**src/rtl/uart_pkg.sv**
```systemverilog
`default_nettype none
// ==========================================================================
// Module   : uart_pkg
// Summary  : Shared UART link types and oversample divisor helper.
// Revision : 1.0
// ==========================================================================
package uart_pkg;

  typedef enum logic [1:0] {
    NOPARITY00 = 2'b00,
    ODD        = 2'b01,
    EVEN       = 2'b10,
    NOPARITY11 = 2'b11
  } parity_bit_t;

  typedef enum logic [1:0] {
    BAUD24  = 2'b00,
    BAUD48  = 2'b01,
    BAUD96  = 2'b10,
    BAUD192 = 2'b11
  } baud_rate_t;

  typedef enum logic [2:0] {
    RX_IDLE      = 3'd0,
    RX_START     = 3'd1,
    RX_DATA      = 3'd2,
    RX_PARITY    = 3'd3,
    RX_STOP      = 3'd4,
    RX_WAIT_IDLE = 3'd5
  } rx_state_t;

  // Rounded clock cycles per oversample tick (16 ticks per bit).
  function automatic int oversample_div(input baud_rate_t baud, input int clk_freq);
    int bps;
    case (baud)
      BAUD24:  bps = 2400;
      BAUD48:  bps = 4800;
      BAUD96:  bps = 9600;
      default: bps = 19200;
    endcase
    return (clk_freq + 8 * bps) / (16 * bps);
  endfunction

endpackage
`default_nettype wire

```
**src/rtl/uart_rx_baud_gen.sv**
```systemverilog
`default_nettype none
// ==========================================================================
// Module   : uart_rx_baud_gen
// Summary  : Oversample tick generator; counter held at zero while disabled.
// Revision : 1.0
// ==========================================================================
module uart_rx_baud_gen
  import uart_pkg::*;
#(
  parameter int CLK_FREQ = 50_000_000
) (
  input  logic       clock,
  input  logic       reset,
  input  logic       enable,
  input  baud_rate_t baud_rate,
  output logic       tick
);

  localparam int c_DIV_MAX = oversample_div(BAUD24, CLK_FREQ);
  localparam int CW        = $clog2(c_DIV_MAX + 1);

  logic [CW-1:0] r_cnt;
  logic [CW-1:0] w_last;

  always_comb w_last = CW'(oversample_div(baud_rate, CLK_FREQ) - 1);

  assign tick = enable && (r_cnt == w_last);

  always_ff @(posedge clock) begin
    if (reset || !enable || tick) begin
      r_cnt <= '0;
    end else begin
      r_cnt <= r_cnt + CW'(1);
    end
  end

endmodule
`default_nettype wire

```
**src/rtl/uart_rx_unit.sv**
```systemverilog
`default_nettype none
// ==========================================================================
// Module   : uart_rx_unit
// Summary  : 16x oversampled UART receiver with 3-sample majority vote.
// Revision : 1.0
// ==========================================================================
module uart_rx_unit
  import uart_pkg::*;
#(
  parameter int CLK_FREQ   = 50_000_000,
  parameter int OVERSAMPLE = 16
) (
  input  logic       clock,
  input  logic       reset,
  input  logic       data_rx,
  input  logic [1:0] baud_rate,
  input  logic [1:0] parity_type,
  output logic [7:0] data_out,
  output logic       done_flag,
  output logic       parity_error,
  output logic       framing_error,
  output logic       active_flag
);

  localparam int TW = $clog2(OVERSAMPLE);
  localparam logic [TW-1:0] c_SMP_FIRST  = TW'(7);
  localparam logic [TW-1:0] c_SMP_SECOND = TW'(8);
  localparam logic [TW-1:0] c_RESOLVE    = TW'(9);
  localparam logic [TW-1:0] c_LAST       = TW'(OVERSAMPLE - 1);

  rx_state_t   r_state, w_state_nxt;
  logic [1:0]  r_sync;
  logic        r_rx_prev;
  logic [TW-1:0] r_tcnt;
  logic [1:0]  r_smp;
  logic [2:0]  r_bit_idx;
  logic [7:0]  r_shift;
  logic        r_par_bit;
  baud_rate_t  r_baud;
  parity_bit_t r_parity;
  logic [7:0]  r_data_out;
  logic        r_done, r_perr, r_ferr, r_active;

  logic          w_rx, w_tick, w_enable, w_fall, w_majority;
  logic          w_resolve, w_bit_end, w_par_en, w_par_exp;
  logic          w_start_ok, w_frame_end;
  logic [TW-1:0] w_tcnt_nxt;

  assign w_rx       = r_sync[1];
  assign w_fall     = r_rx_prev & ~w_rx;
  assign w_enable   = (r_state != RX_IDLE) && (r_state != RX_WAIT_IDLE);
  assign w_tcnt_nxt = r_tcnt + TW'(1);
  // Samples land on ticks 7/8/9 of the bit; the vote completes on tick 9.
  assign w_resolve  = w_tick && (w_tcnt_nxt == c_RESOLVE);
  assign w_bit_end  = w_tick && (r_tcnt == c_LAST);
  assign w_majority = (r_smp[0] & r_smp[1]) | (r_smp[0] & w_rx) | (r_smp[1] & w_rx);
  assign w_par_en   = (r_parity == ODD) || (r_parity == EVEN);
  assign w_par_exp  = (r_parity == EVEN) ? ^r_shift : ~^r_shift;

  uart_rx_baud_gen #(
    .CLK_FREQ (CLK_FREQ)
  ) u_baud_gen (
    .clock     (clock),
    .reset     (reset),
    .enable    (w_enable),
    .baud_rate (r_baud),
    .tick      (w_tick)
  );

  always_comb begin
    w_state_nxt = r_state;
    w_start_ok  = 1'b0;
    w_frame_end = 1'b0;
    case (r_state)
      RX_IDLE: begin
        if (w_fall) w_state_nxt = RX_START;
      end
      RX_START: begin
        if (w_resolve) begin
          if (w_majority) w_state_nxt = RX_IDLE;
          else            w_start_ok  = 1'b1;
        end else if (w_bit_end) begin
          w_state_nxt = RX_DATA;
        end
      end
      RX_DATA: begin
        if (w_bit_end && (r_bit_idx == 3'd7)) w_state_nxt = w_par_en ? RX_PARITY : RX_STOP;
      end
      RX_PARITY: begin
        if (w_bit_end) w_state_nxt = RX_STOP;
      end
      RX_STOP: begin
        if (w_resolve) begin
          w_frame_end = 1'b1;
          w_state_nxt = w_majority ? RX_IDLE : RX_WAIT_IDLE;
        end
      end
      RX_WAIT_IDLE: begin
        if (w_rx) w_state_nxt = RX_IDLE;
      end
      default: w_state_nxt = RX_IDLE;
    endcase
  end

  always_ff @(posedge clock) begin
    if (reset) begin
      r_state    <= RX_IDLE;
      r_sync     <= 2'b11;
      r_rx_prev  <= 1'b1;
      r_tcnt     <= '0;
      r_smp      <= 2'b00;
      r_bit_idx  <= 3'd0;
      r_shift    <= 8'h00;
      r_par_bit  <= 1'b0;
      r_baud     <= BAUD24;
      r_parity   <= NOPARITY00;
      r_data_out <= 8'h00;
      r_done     <= 1'b0;
      r_perr     <= 1'b0;
      r_ferr     <= 1'b0;
      r_active   <= 1'b0;
    end else begin
      r_sync    <= {r_sync[0], data_rx};
      r_rx_prev <= w_rx;
      r_state   <= w_state_nxt;
      r_done    <= w_frame_end;

      if (r_state == RX_IDLE) r_tcnt <= '0;
      else if (w_tick)        r_tcnt <= w_tcnt_nxt;

      if (w_tick && (w_tcnt_nxt == c_SMP_FIRST))  r_smp[0] <= w_rx;
      if (w_tick && (w_tcnt_nxt == c_SMP_SECOND)) r_smp[1] <= w_rx;

      // Link configuration is frozen for the whole frame.
      if ((r_state == RX_IDLE) && w_fall) begin
        r_baud   <= baud_rate_t'(baud_rate);
        r_parity <= parity_bit_t'(parity_type);
      end

      if (r_state == RX_START)                   r_bit_idx <= 3'd0;
      else if ((r_state == RX_DATA) && w_bit_end) r_bit_idx <= r_bit_idx + 3'd1;

      if ((r_state == RX_DATA) && w_resolve)   r_shift   <= {w_majority, r_shift[7:1]};
      if ((r_state == RX_PARITY) && w_resolve) r_par_bit <= w_majority;

      if (w_start_ok)       r_active <= 1'b1;
      else if (w_frame_end) r_active <= 1'b0;

      if (w_frame_end) begin
        r_data_out <= r_shift;
        r_ferr     <= ~w_majority;
        r_perr     <= w_par_en && (r_par_bit != w_par_exp);
      end
    end
  end

  assign data_out      = r_data_out;
  assign done_flag     = r_done;
  assign parity_error  = r_perr;
  assign framing_error = r_ferr;
  assign active_flag   = r_active;

endmodule
`default_nettype wire

```
**config.mk**
```make
export PLATFORM = ihp-sg13g2
export DESIGN_NAME = uart_rx_unit
export DESIGN_NICKNAME = d
export VERILOG_FILES = /design/src/rtl/uart_pkg.sv /design/src/rtl/uart_rx_baud_gen.sv /design/src/rtl/uart_rx_unit.sv
export SDC_FILE = /design/constraint.sdc
export NUM_CORES = 1
export LEC_CHECK = 0
export BUFFER_PORTS_ARGS = -buffer_cell sg13g2_buf_2
export CAP_MARGIN = 0
export CORE_ASPECT_RATIO = 0.8
export CORE_MARGIN = 22
export CORE_UTILIZATION = 55
export DETAILED_ROUTE_END_ITERATION = 10
export PLACE_DENSITY = 0.76
export SYNTH_ARGS = -nofsm -noshare
export SYNTH_HDL_FRONTEND = slang
export SYNTH_SLANG_ARGS = --single-unit
```
**constraint.sdc**
```tcl
create_clock -name clock -period 2 [get_ports clock]
set_clock_uncertainty 0.05 [all_clocks]
set_input_delay 0.2 -clock clock [delete_from_list [all_inputs] [get_ports clock]]
set_output_delay 0.2 -clock clock [all_outputs]
set_load 0.02 [all_outputs]
```
==> Word-level counts from Yosys, hierarchy flattened <==
Index checks and enable logic that the tools add are counted.
Widths: inputs -> output; s select.
{ "word_totals": {"ff_bits": 51, "input_bits": 7, "out_inout_bits": 12} }
{ "op_classes": {"n_addsub": 5, "div": 1, "n_eq_ne": 24, "n_mux": 20, "bitwise_logic": 8, "n_reduce_logical": 25} }
{ "ops": {"columns": ["operator", "count"], "rows": [
  ["$pmux 15 s3", 1],
  ["$div 32x32->32", 1],
  ["$mux 3", 10],
  ["$add 26x18->27 const A", 1],
  ["$pmux 3 s6", 1],
  ["$eq 4x4->1 const B", 3],
  ["$logic_and 1x1->1", 12],
  ["$add 11x1->11 const B", 1],
  ["$eq 11x11->1", 1],
  ["$sub 11x2->11 const B", 1],
  ["$ne 2x2->1 const B", 5],
  ["$eq 3x3->1 const B", 3],
  ["$ne 3x3->1 const B", 3],
  ["$mux 1", 8],
  ["$reduce_xnor 8->1", 1],
  ["$reduce_xor 8->1", 1],
  ["$reduce_and 7->1", 1],
  ["$eq 3x2->1 const B", 2],
  ["$add 4x1->4 const B", 1],
  ["$and 1x1->1", 4],
  ["$eq 2x1->1 const B", 2],
  ["$eq 2x2->1 const B", 2],
  ["$eq 4x3->1 const B", 1],
  ["$reduce_or 2->1", 2],
  ["11 further kinds", 15]
]} }

==> Depth between registers and ports, before layout <==
Gate-level depths: netlist of the first run.
{ "depth": {"depth_word": 12, "mapped_depth": 10} }

==> Cells and area by module <==
Synthesis of the first run repeated with hierarchy kept, for this count alone.
{ "unflattened": {"cells_unflattened": 294, "area_unflattened_um2": 4964.1} }
{ "by_module_without_submodules": {"columns": ["module", "n_inst", "cells_each", "area_each_um2", "seq_area_each_um2"], "rows": [
  ["uart_rx_unit", 1, 225, 3824.6, 1959.6],
  ["uart_rx_baud_gen", 1, 69, 1139.4, 538.9]
]} }

==> Worst setup path after synthesis of the first run <==
OpenSTA, ideal clock, no wires.
{ "synth_path": {"path_type": "reg2reg", "from": "register u_baud_gen.r_cnt[0]", "to": "register r_state[0]", "arrival_time_ns": 1.284, "t_required_ns": 1.828, "path_slack_ns": 0.544, "stages_incl_launch_ff": 9, "n_path_buf": 1, "period_less_slack_ns": 1.456, "cell_sequence": "dfrbpq_1 -> nor2b_1 -> and4_1 -> o21ai_1 -> a221oi_1 -> buf_4 -> nand4_1 -> a22oi_1 -> mux2_1"} }
{ "synth_via": {"elab_chain_cells": 6} }
{ "synth_rtl": {"columns": ["item", "line", "source"], "rows": [
  ["start, declared", "uart_rx_baud_gen.sv:22", "logic [CW-1:0] r_cnt;"],
  ["start signal, assigned", "uart_rx_baud_gen.sv:33", "r_cnt <= r_cnt + CW'(1);"],
  ["$eq 11x11->1 *", "uart_rx_baud_gen.sv:27", "assign tick = enable && (r_cnt == w_last);"],
  ["$logic_and 1x1->1 *", "uart_rx_baud_gen.sv:27", null],
  ["$logic_and 1x1->1", "uart_rx_unit.sv:55", "assign w_bit_end = w_tick && (r_tcnt == c_LAST);"],
  ["$logic_and 1x1->1", "uart_rx_unit.sv:87", "if (w_bit_end && (r_bit_idx == 3'd7)) w_state_nxt = w_par_en ? RX_PARITY : RX_STOP;"],
  ["$ne 2x2->1 (no source line)", null, null],
  ["$reduce_and 7->1 (no source line)", null, null],
  ["end signal, assigned", "uart_rx_unit.sv:125", "r_state <= w_state_nxt;"],
  ["end, declared", "uart_rx_unit.sv:31", "rx_state_t r_state, w_state_nxt;"]
]} }
Every way passes the cells marked *; elsewhere a longest branch is shown, timed or not.
A chain may end at the register's enable or synchronous reset.

==> Final worst setup path of the first run <==
{ "layout_path": {"from": "register r_baud[0]", "to": "register r_smp[1]"} }
{ "layout_via": {"elab_chain_cells": 8} }
{ "layout_rtl": {"columns": ["item", "line", "source"], "rows": [
  ["start, declared", "uart_rx_unit.sv:39", "baud_rate_t r_baud;"],
  ["start signal, assigned", "uart_rx_unit.sv:136", "r_baud <= baud_rate_t'(baud_rate);"],
  ["$eq 2x2->1 (tied with other cells)", "uart_pkg.sv:35", "case (baud)"],
  ["$pmux 15 s3 *", "uart_pkg.sv:35", null],
  ["$add 26x18->27", "uart_pkg.sv:41", "return (clk_freq + 8 * bps) / (16 * bps);"],
  ["$div 32x32->32 *", "uart_pkg.sv:41", null],
  ["$sub 11x2->11 *", "uart_rx_baud_gen.sv:25", "always_comb w_last = CW'(oversample_div(baud_rate, CLK_FREQ) - 1);"],
  ["$eq 11x11->1 *", "uart_rx_baud_gen.sv:27", null],
  ["$logic_and 1x1->1 *", "uart_rx_baud_gen.sv:27", null],
  ["$logic_and 1x1->1 *", "uart_rx_unit.sv:132", "if (w_tick && (w_tcnt_nxt == c_SMP_SECOND)) r_smp[1] <= w_rx;"],
  ["end signal, assigned", "uart_rx_unit.sv:132", null],
  ["end, declared", "uart_rx_unit.sv:35", "logic [1:0] r_smp;"]
]} }
Marks and branches as above.

==> results of run 1 <==
==> worst max-delay path: cells and delay by family, from the launching register on <==
family | cells | cell delay [ns]
and+or+nand+nor | 4 | 0.52
AOI/OAI and AO/OA | 2 | 0.36
muxes | 1 | 0.16
DFF | 1 | 0.27
buffers and inverters | 2 | 0.35
==> final cells by class <==
type	instances	area, um2	share of cell area
clock buffer	9	131	0.0237
tie	51	370	0.0671
multi-input combinational	219	2180	0.394
inverter	8	43.5	0.00789
timing repair buffer	33	272	0.0493
sequential	51	2500	0.453
clock inverter	5	27.2	0.00493
==> final timing paths <==
path                                 start  depth (start not counted)                        to  slack (ns)
hold reg to reg   data_out[5]$_SDFFE_PP0P_                          2  data_out[5]$_SDFFE_PP0P_        0.24
hold / removal                     data_rx                          2      r_sync[0]$_SDFF_PP1_        0.08
setup / recovery    r_baud[0]$_SDFFE_PP0P_                          9     r_smp[1]$_SDFFE_PP0P_        0.16
setup reg to reg    r_baud[0]$_SDFFE_PP0P_                          9     r_smp[1]$_SDFFE_PP0P_        0.16
==> power breakdown <==
part	internal, mW	switching, mW
Clock	0.173	0.216
Combinational	0.0939	0.120
Sequential	1.41	0.0283
Total	1.68	0.364
==> flip-flops by register name, summed over array words and instances (netlist names), 2 cells and up <==
register / count
u_baud_gen.r_cnt: 11
data_out: 8
r_shift: 8
r_tcnt: 4
r_bit_idx: 3
r_state: 3
r_baud: 2
r_parity: 2
r_smp: 2
r_sync: 2
==> synthesized netlist by cell type, drive strengths merged <==
| library cell | instances |
|---|---|
| dfrbpq | 51 |
| nand2 | 43 |
| nor2 | 33 |
| a21oi | 26 |
| nor2b | 15 |
| buf | 14 |
| xnor2 | 14 |
| mux2 | 11 |
| xor2 | 11 |
| nand3 | 10 |
| nand2b | 9 |
| nand4 | 9 |
| nor3 | 9 |
| inv | 8 |
| and2 | 6 |
| o21ai | 4 |
| or2 | 4 |
| a22oi | 3 |
| a21o | 2 |
| a221oi | 2 |
| and3 | 2 |
| and4 | 2 |
| nor4 | 2 |
| nand3b | 1 |
| or3 | 1 |
| tiehi | 1 |
==> metal layers <==
layer | global-route usage | vias up
Metal2 | 0.136 | 897
Metal5 | 0 | -
Metal1 | - | 1131
Metal3 | 0.0927 | 41
Metal4 | 0.00150 | 0
==> cells by family after synthesis <==
family | count (synthesis) | share of synthesized area
AO/OA/AOI/OAI | 37 | 0.0739
XOR/XNOR | 25 | 0.0747
buffers and inverters | 22 | 0.0370
flip-flops | 51 | 0.514
multiplexers | 11 | 0.0411
other | 1 | 0.00149
AND/OR/NAND/NOR | 146 | 0.258
==> flow_summary.toml, run 1 <==
[floorplanning]
dieArea_um2 = 19100
taps = 0
fp-row-count = 22
io_pins = 19
initial_core_util = 0.559
die_w_um = 149
core_area_um2 = 8700
die_h_um = 128

[placement]
gp_congestion = 0.478
dp_hpwl_mm = 5.70
dp.cells = 362
port_buffers = 18
pre_cts_slack_ns = 0.218
dpl_cell_area_um2 = 5360

[finish]
fillers = 444
drive_gt1_frac = 0.0771
nets = 380
design_area_um2 = 5520
area_growth_pct = 13.5
layout_common_cells = "dfrbpq_1, tiehi, nand2_1, nor2_1, a21oi_1"
stdcell_count = 376
diodes = 0
final_core_util = 0.634

[worst_setup_path]
cp_slowest_cell = "dfrbpq_1"
slowest_delay_ns = 0.27
endpoint_kind = "register"
worstPathRequired_ns = 2.06
arrival_ns = 1.90
cp_max_fo = 8
crit_type = "register to register"
critPathLaunchType = "register"
cpMostUsedCell = "buf_1"
path_cells = "nand2b_1, nor4_2, o21ai_1, a221oi_1, buf_1, buf_1, nand4_1, mux2_1, nor2b_1"

[grt]
grt_pass1_vias = 2148
grt_overflow = 0
grt_max_degree = 9
grtUsageTotal = 0.0560
grt_first_pass_wirelength_mm = 12.1
grt_antenna_before_repair = 0

[clocking]
cts_tree = "done"
cts_buffers = 9
ctsHoldBuffers = 0
clock_latency_ns = 0.24
post-cts-setup-buffer-count = 0
clk_pin_slew_ns = 0.05
cts-root-buf = "buf_4"
cts_sinks = 51
ctsLongestPathBuffers = 2
postCtsResizedCells = 0
htreeDepth = 3

[route]
wire_per_inst_um = 19.3
drc = 0
highest_layer = "Metal4"
drtIter0Drc = 81
viasPerCell = 5.50
metal4_wirelength_um = 213
ant_nets = 0
vias = 2069
drtPass1Iterations = 4
routed-wl-metal3_mm = 3.50
drt_wl_total_mm = 7.27
metal2_length_mm = 3.56

[logic_synthesis]
ys_types = 29
synth_top_cell_by_area = "dfrbpq_1"
synth_area_leaders = "dfrbpq_1, nand2_1, nor2_1"
synth_area_um2 = 4860
yosysWarnings = 1
syn_inst = 293
synth_seq_cells = 51
synth_seq_area_share = 0.514
synth_top_area_frac = 0.514
syn_avg_cell_area_um2 = 16.6

[sta]
max_clock_freq_mhz = 545
max-slew-margin-rel = 0.871
rsz0062_at_grt = "false"
final.period_utilization = 0.918
tightest_slew_ns = 0.322
timing.hold.ws_ns = 0.0792
hold_violations = 0
slew_violations = 0
postLayoutSetupSlackWorst_ns = 0.164
finalCriticalPeriod_ns = 1.84
setup_viol_count_final = 0
drv_fanout = 0
tns_ns = 0

[power_and_ir_drop]
total_power_mw = 2.04
power_leakage_nw = 219
ir_worst_vdd_mv = 3.51
powerDensity_nw_per_um2 = 370

[status]
outcome = "finished, final reports clean"

[hold_path]
hold_class = "primary input to register"

[run]
cap_violations = 0
Note: power is estimated with default switching activity, not from simulation.
==> inputs of run 2 (changes only) <==
==> constraint.sdc (replaced) <==
create_clock -name clock -period 2.25 [get_ports clock]
set_clock_uncertainty 0.05 [all_clocks]
set_input_delay 0.225 -clock clock [delete_from_list [all_inputs] [get_ports clock]]
set_output_delay 0.225 -clock clock [all_outputs]
set_load 0.02 [all_outputs]
==> flow_summary.toml, run 2 (same netlist as run 1, synthesis figures left out) <==
[placement]
gp_congestion = 0.472
port_buffers = 18
dp_hpwl_mm = 5.81
dp.cells = 360

[status]
outcome = "finished, final reports clean"

[clocking]
post-cts-setup-buffer-count = 0
clock_latency_ns = 0.24
cts_buffers = 9
cts_sinks = 51
ctsLongestPathBuffers = 2
cts_tree = "done"
clk_pin_slew_ns = 0.05
ctsHoldBuffers = 0
htreeDepth = 3
cts-root-buf = "buf_4"
postCtsResizedCells = 0

[grt]
grt_first_pass_wirelength_mm = 12.5
grt_overflow = 0
grt_antenna_before_repair = 0
grt_max_degree = 9
grtUsageTotal = 0.0585
grt_pass1_vias = 2162

[worst_setup_path]
r2r_setup_slack_ns = 0.31
worstRegToRegCells = 9
critPathLaunchType = "register"
r2r_start = "u_baud_gen.r_cnt[2]$_SDFF_PP0_"
crit_type = "register to register"
timing.rr.end = "r_smp[1]$_SDFFE_PP0P_"
arrival_ns = 2.00
cp_max_fo = 8
endpoint_kind = "register"
startpoint = "u_baud_gen.r_cnt[2]$_SDFF_PP0_"
worstPathRequired_ns = 2.31

[floorplanning]
taps = 0
io_pins = 19
die_w_um = 149
die_h_um = 128
dieArea_um2 = 19100
initial_core_util = 0.559
fp-row-count = 22
core_area_um2 = 8700

[sta]
rsz0062_at_grt = "false"
finalCriticalPeriod_ns = 1.94
setup_viol_count_final = 0
tns_ns = 0
drv_fanout = 0
tightest_slew_ns = 0.372
hold_violations = 0
final.period_utilization = 0.861
slew_violations = 0
timing.hold.ws_ns = 0.106
max-slew-margin-rel = 0.852
max_clock_freq_mhz = 516

[route]
vias = 2082
drtIter0Drc = 89
viasPerCell = 5.57
drc = 0
wire_per_inst_um = 20.2
drtPass1Iterations = 4
ant_nets = 0
drt_wl_total_mm = 7.57

[power_and_ir_drop]
ir_worst_vdd_mv = 2.85
powerDensity_nw_per_um2 = 332
power_leakage_nw = 212
total_power_mw = 1.83

[hold_path]
hold_path_startpoint = "data_rx"
whs_endpoint = "r_sync[0]$_SDFF_PP1_"
hold_class = "primary input to register"
whs_path_depth = 2

[finish]
drive_gt1_frac = 0.0775
nets = 378
diodes = 0
area_growth_pct = 13.2
layout_common_cells = "dfrbpq_1, tiehi, nand2_1, nor2_1, a21oi_1"
regMostFlops = "u_baud_gen.r_cnt"
final_core_util = 0.632
largest_reg_flops = 11
stdcell_count = 374

[run]
cap_violations = 0
## run 2: changes by cell type in the layout (fill, tap and decap cells not counted), sizes merged
cell  delta
buf      -2
## run 2: per-layer routing
| layer | up-vias | global-route usage | wire [um] |
|---|---|---|---|
| Metal1 | 1120 | - | - |
| Metal2 | 935 | 0.146 | 3950 |
| Metal5 | - | 0 | 0 |
| Metal3 | 27 | 0.0943 | 3510 |
| Metal4 | 0 | 0 | 113 |
## run 2: layout make-up
| cell class | instances | area [um2] |
|---|---|---|
| multi-input combinational | 219 | 2180 |
| clock inverter | 5 | 27.2 |
| clock buffer | 9 | 131 |
| tie | 51 | 370 |
| inverter | 8 | 43.5 |
| fill | 478 | 3200 |
| timing repair buffer | 31 | 258 |
| sequential | 51 | 2500 |
## run 2: power by group
part	total (mW)	switching (mW)	internal (mW)
registers	1.28	0.0251	1.25
clock network	0.354	0.200	0.154
logic	0.196	0.113	0.0836
total	1.83	0.338	1.49
## run 2: critical path, stage by stage (launching register included)
cell and delay (ns):
dfrbpq_1 0.25, nor2b_1 0.13, and4_1 0.17, o21ai_1 0.10, a221oi_1 0.27, buf_1 0.23, buf_1 0.18, nand4_1 0.16
mux2_1 0.16, nor2b_1 0.10
## run 2: how the worst max path moves through the flow
stage,depth (start not counted),to
finish,9,r_smp[1]$_SDFFE_PP0P_
detailed placement,9,r_smp[1]$_SDFFE_PP0P_
global placement,9,r_smp[1]$_SDFFE_PP0P_
floorplan,8,r_state[0]$_SDFFE_PP0P_
global route,9,r_smp[1]$_SDFFE_PP0P_
CTS,9,r_smp[1]$_SDFFE_PP0P_
## run 2: metrics by stage
| step | area [um2] | setup slack (ns) |
|---|---|---|
| 2_1_floorplan | 5220 | 0.794 |
| 3_3_place_gp | 5350 | 0.467 |
| 3_5_place_dp | 5350 | 0.360 |
| 4_1_cts | 5500 | 0.334 |
| 5_1_grt | 5500 | 0.117 |
| 6_report | 5500 | 0.312 |
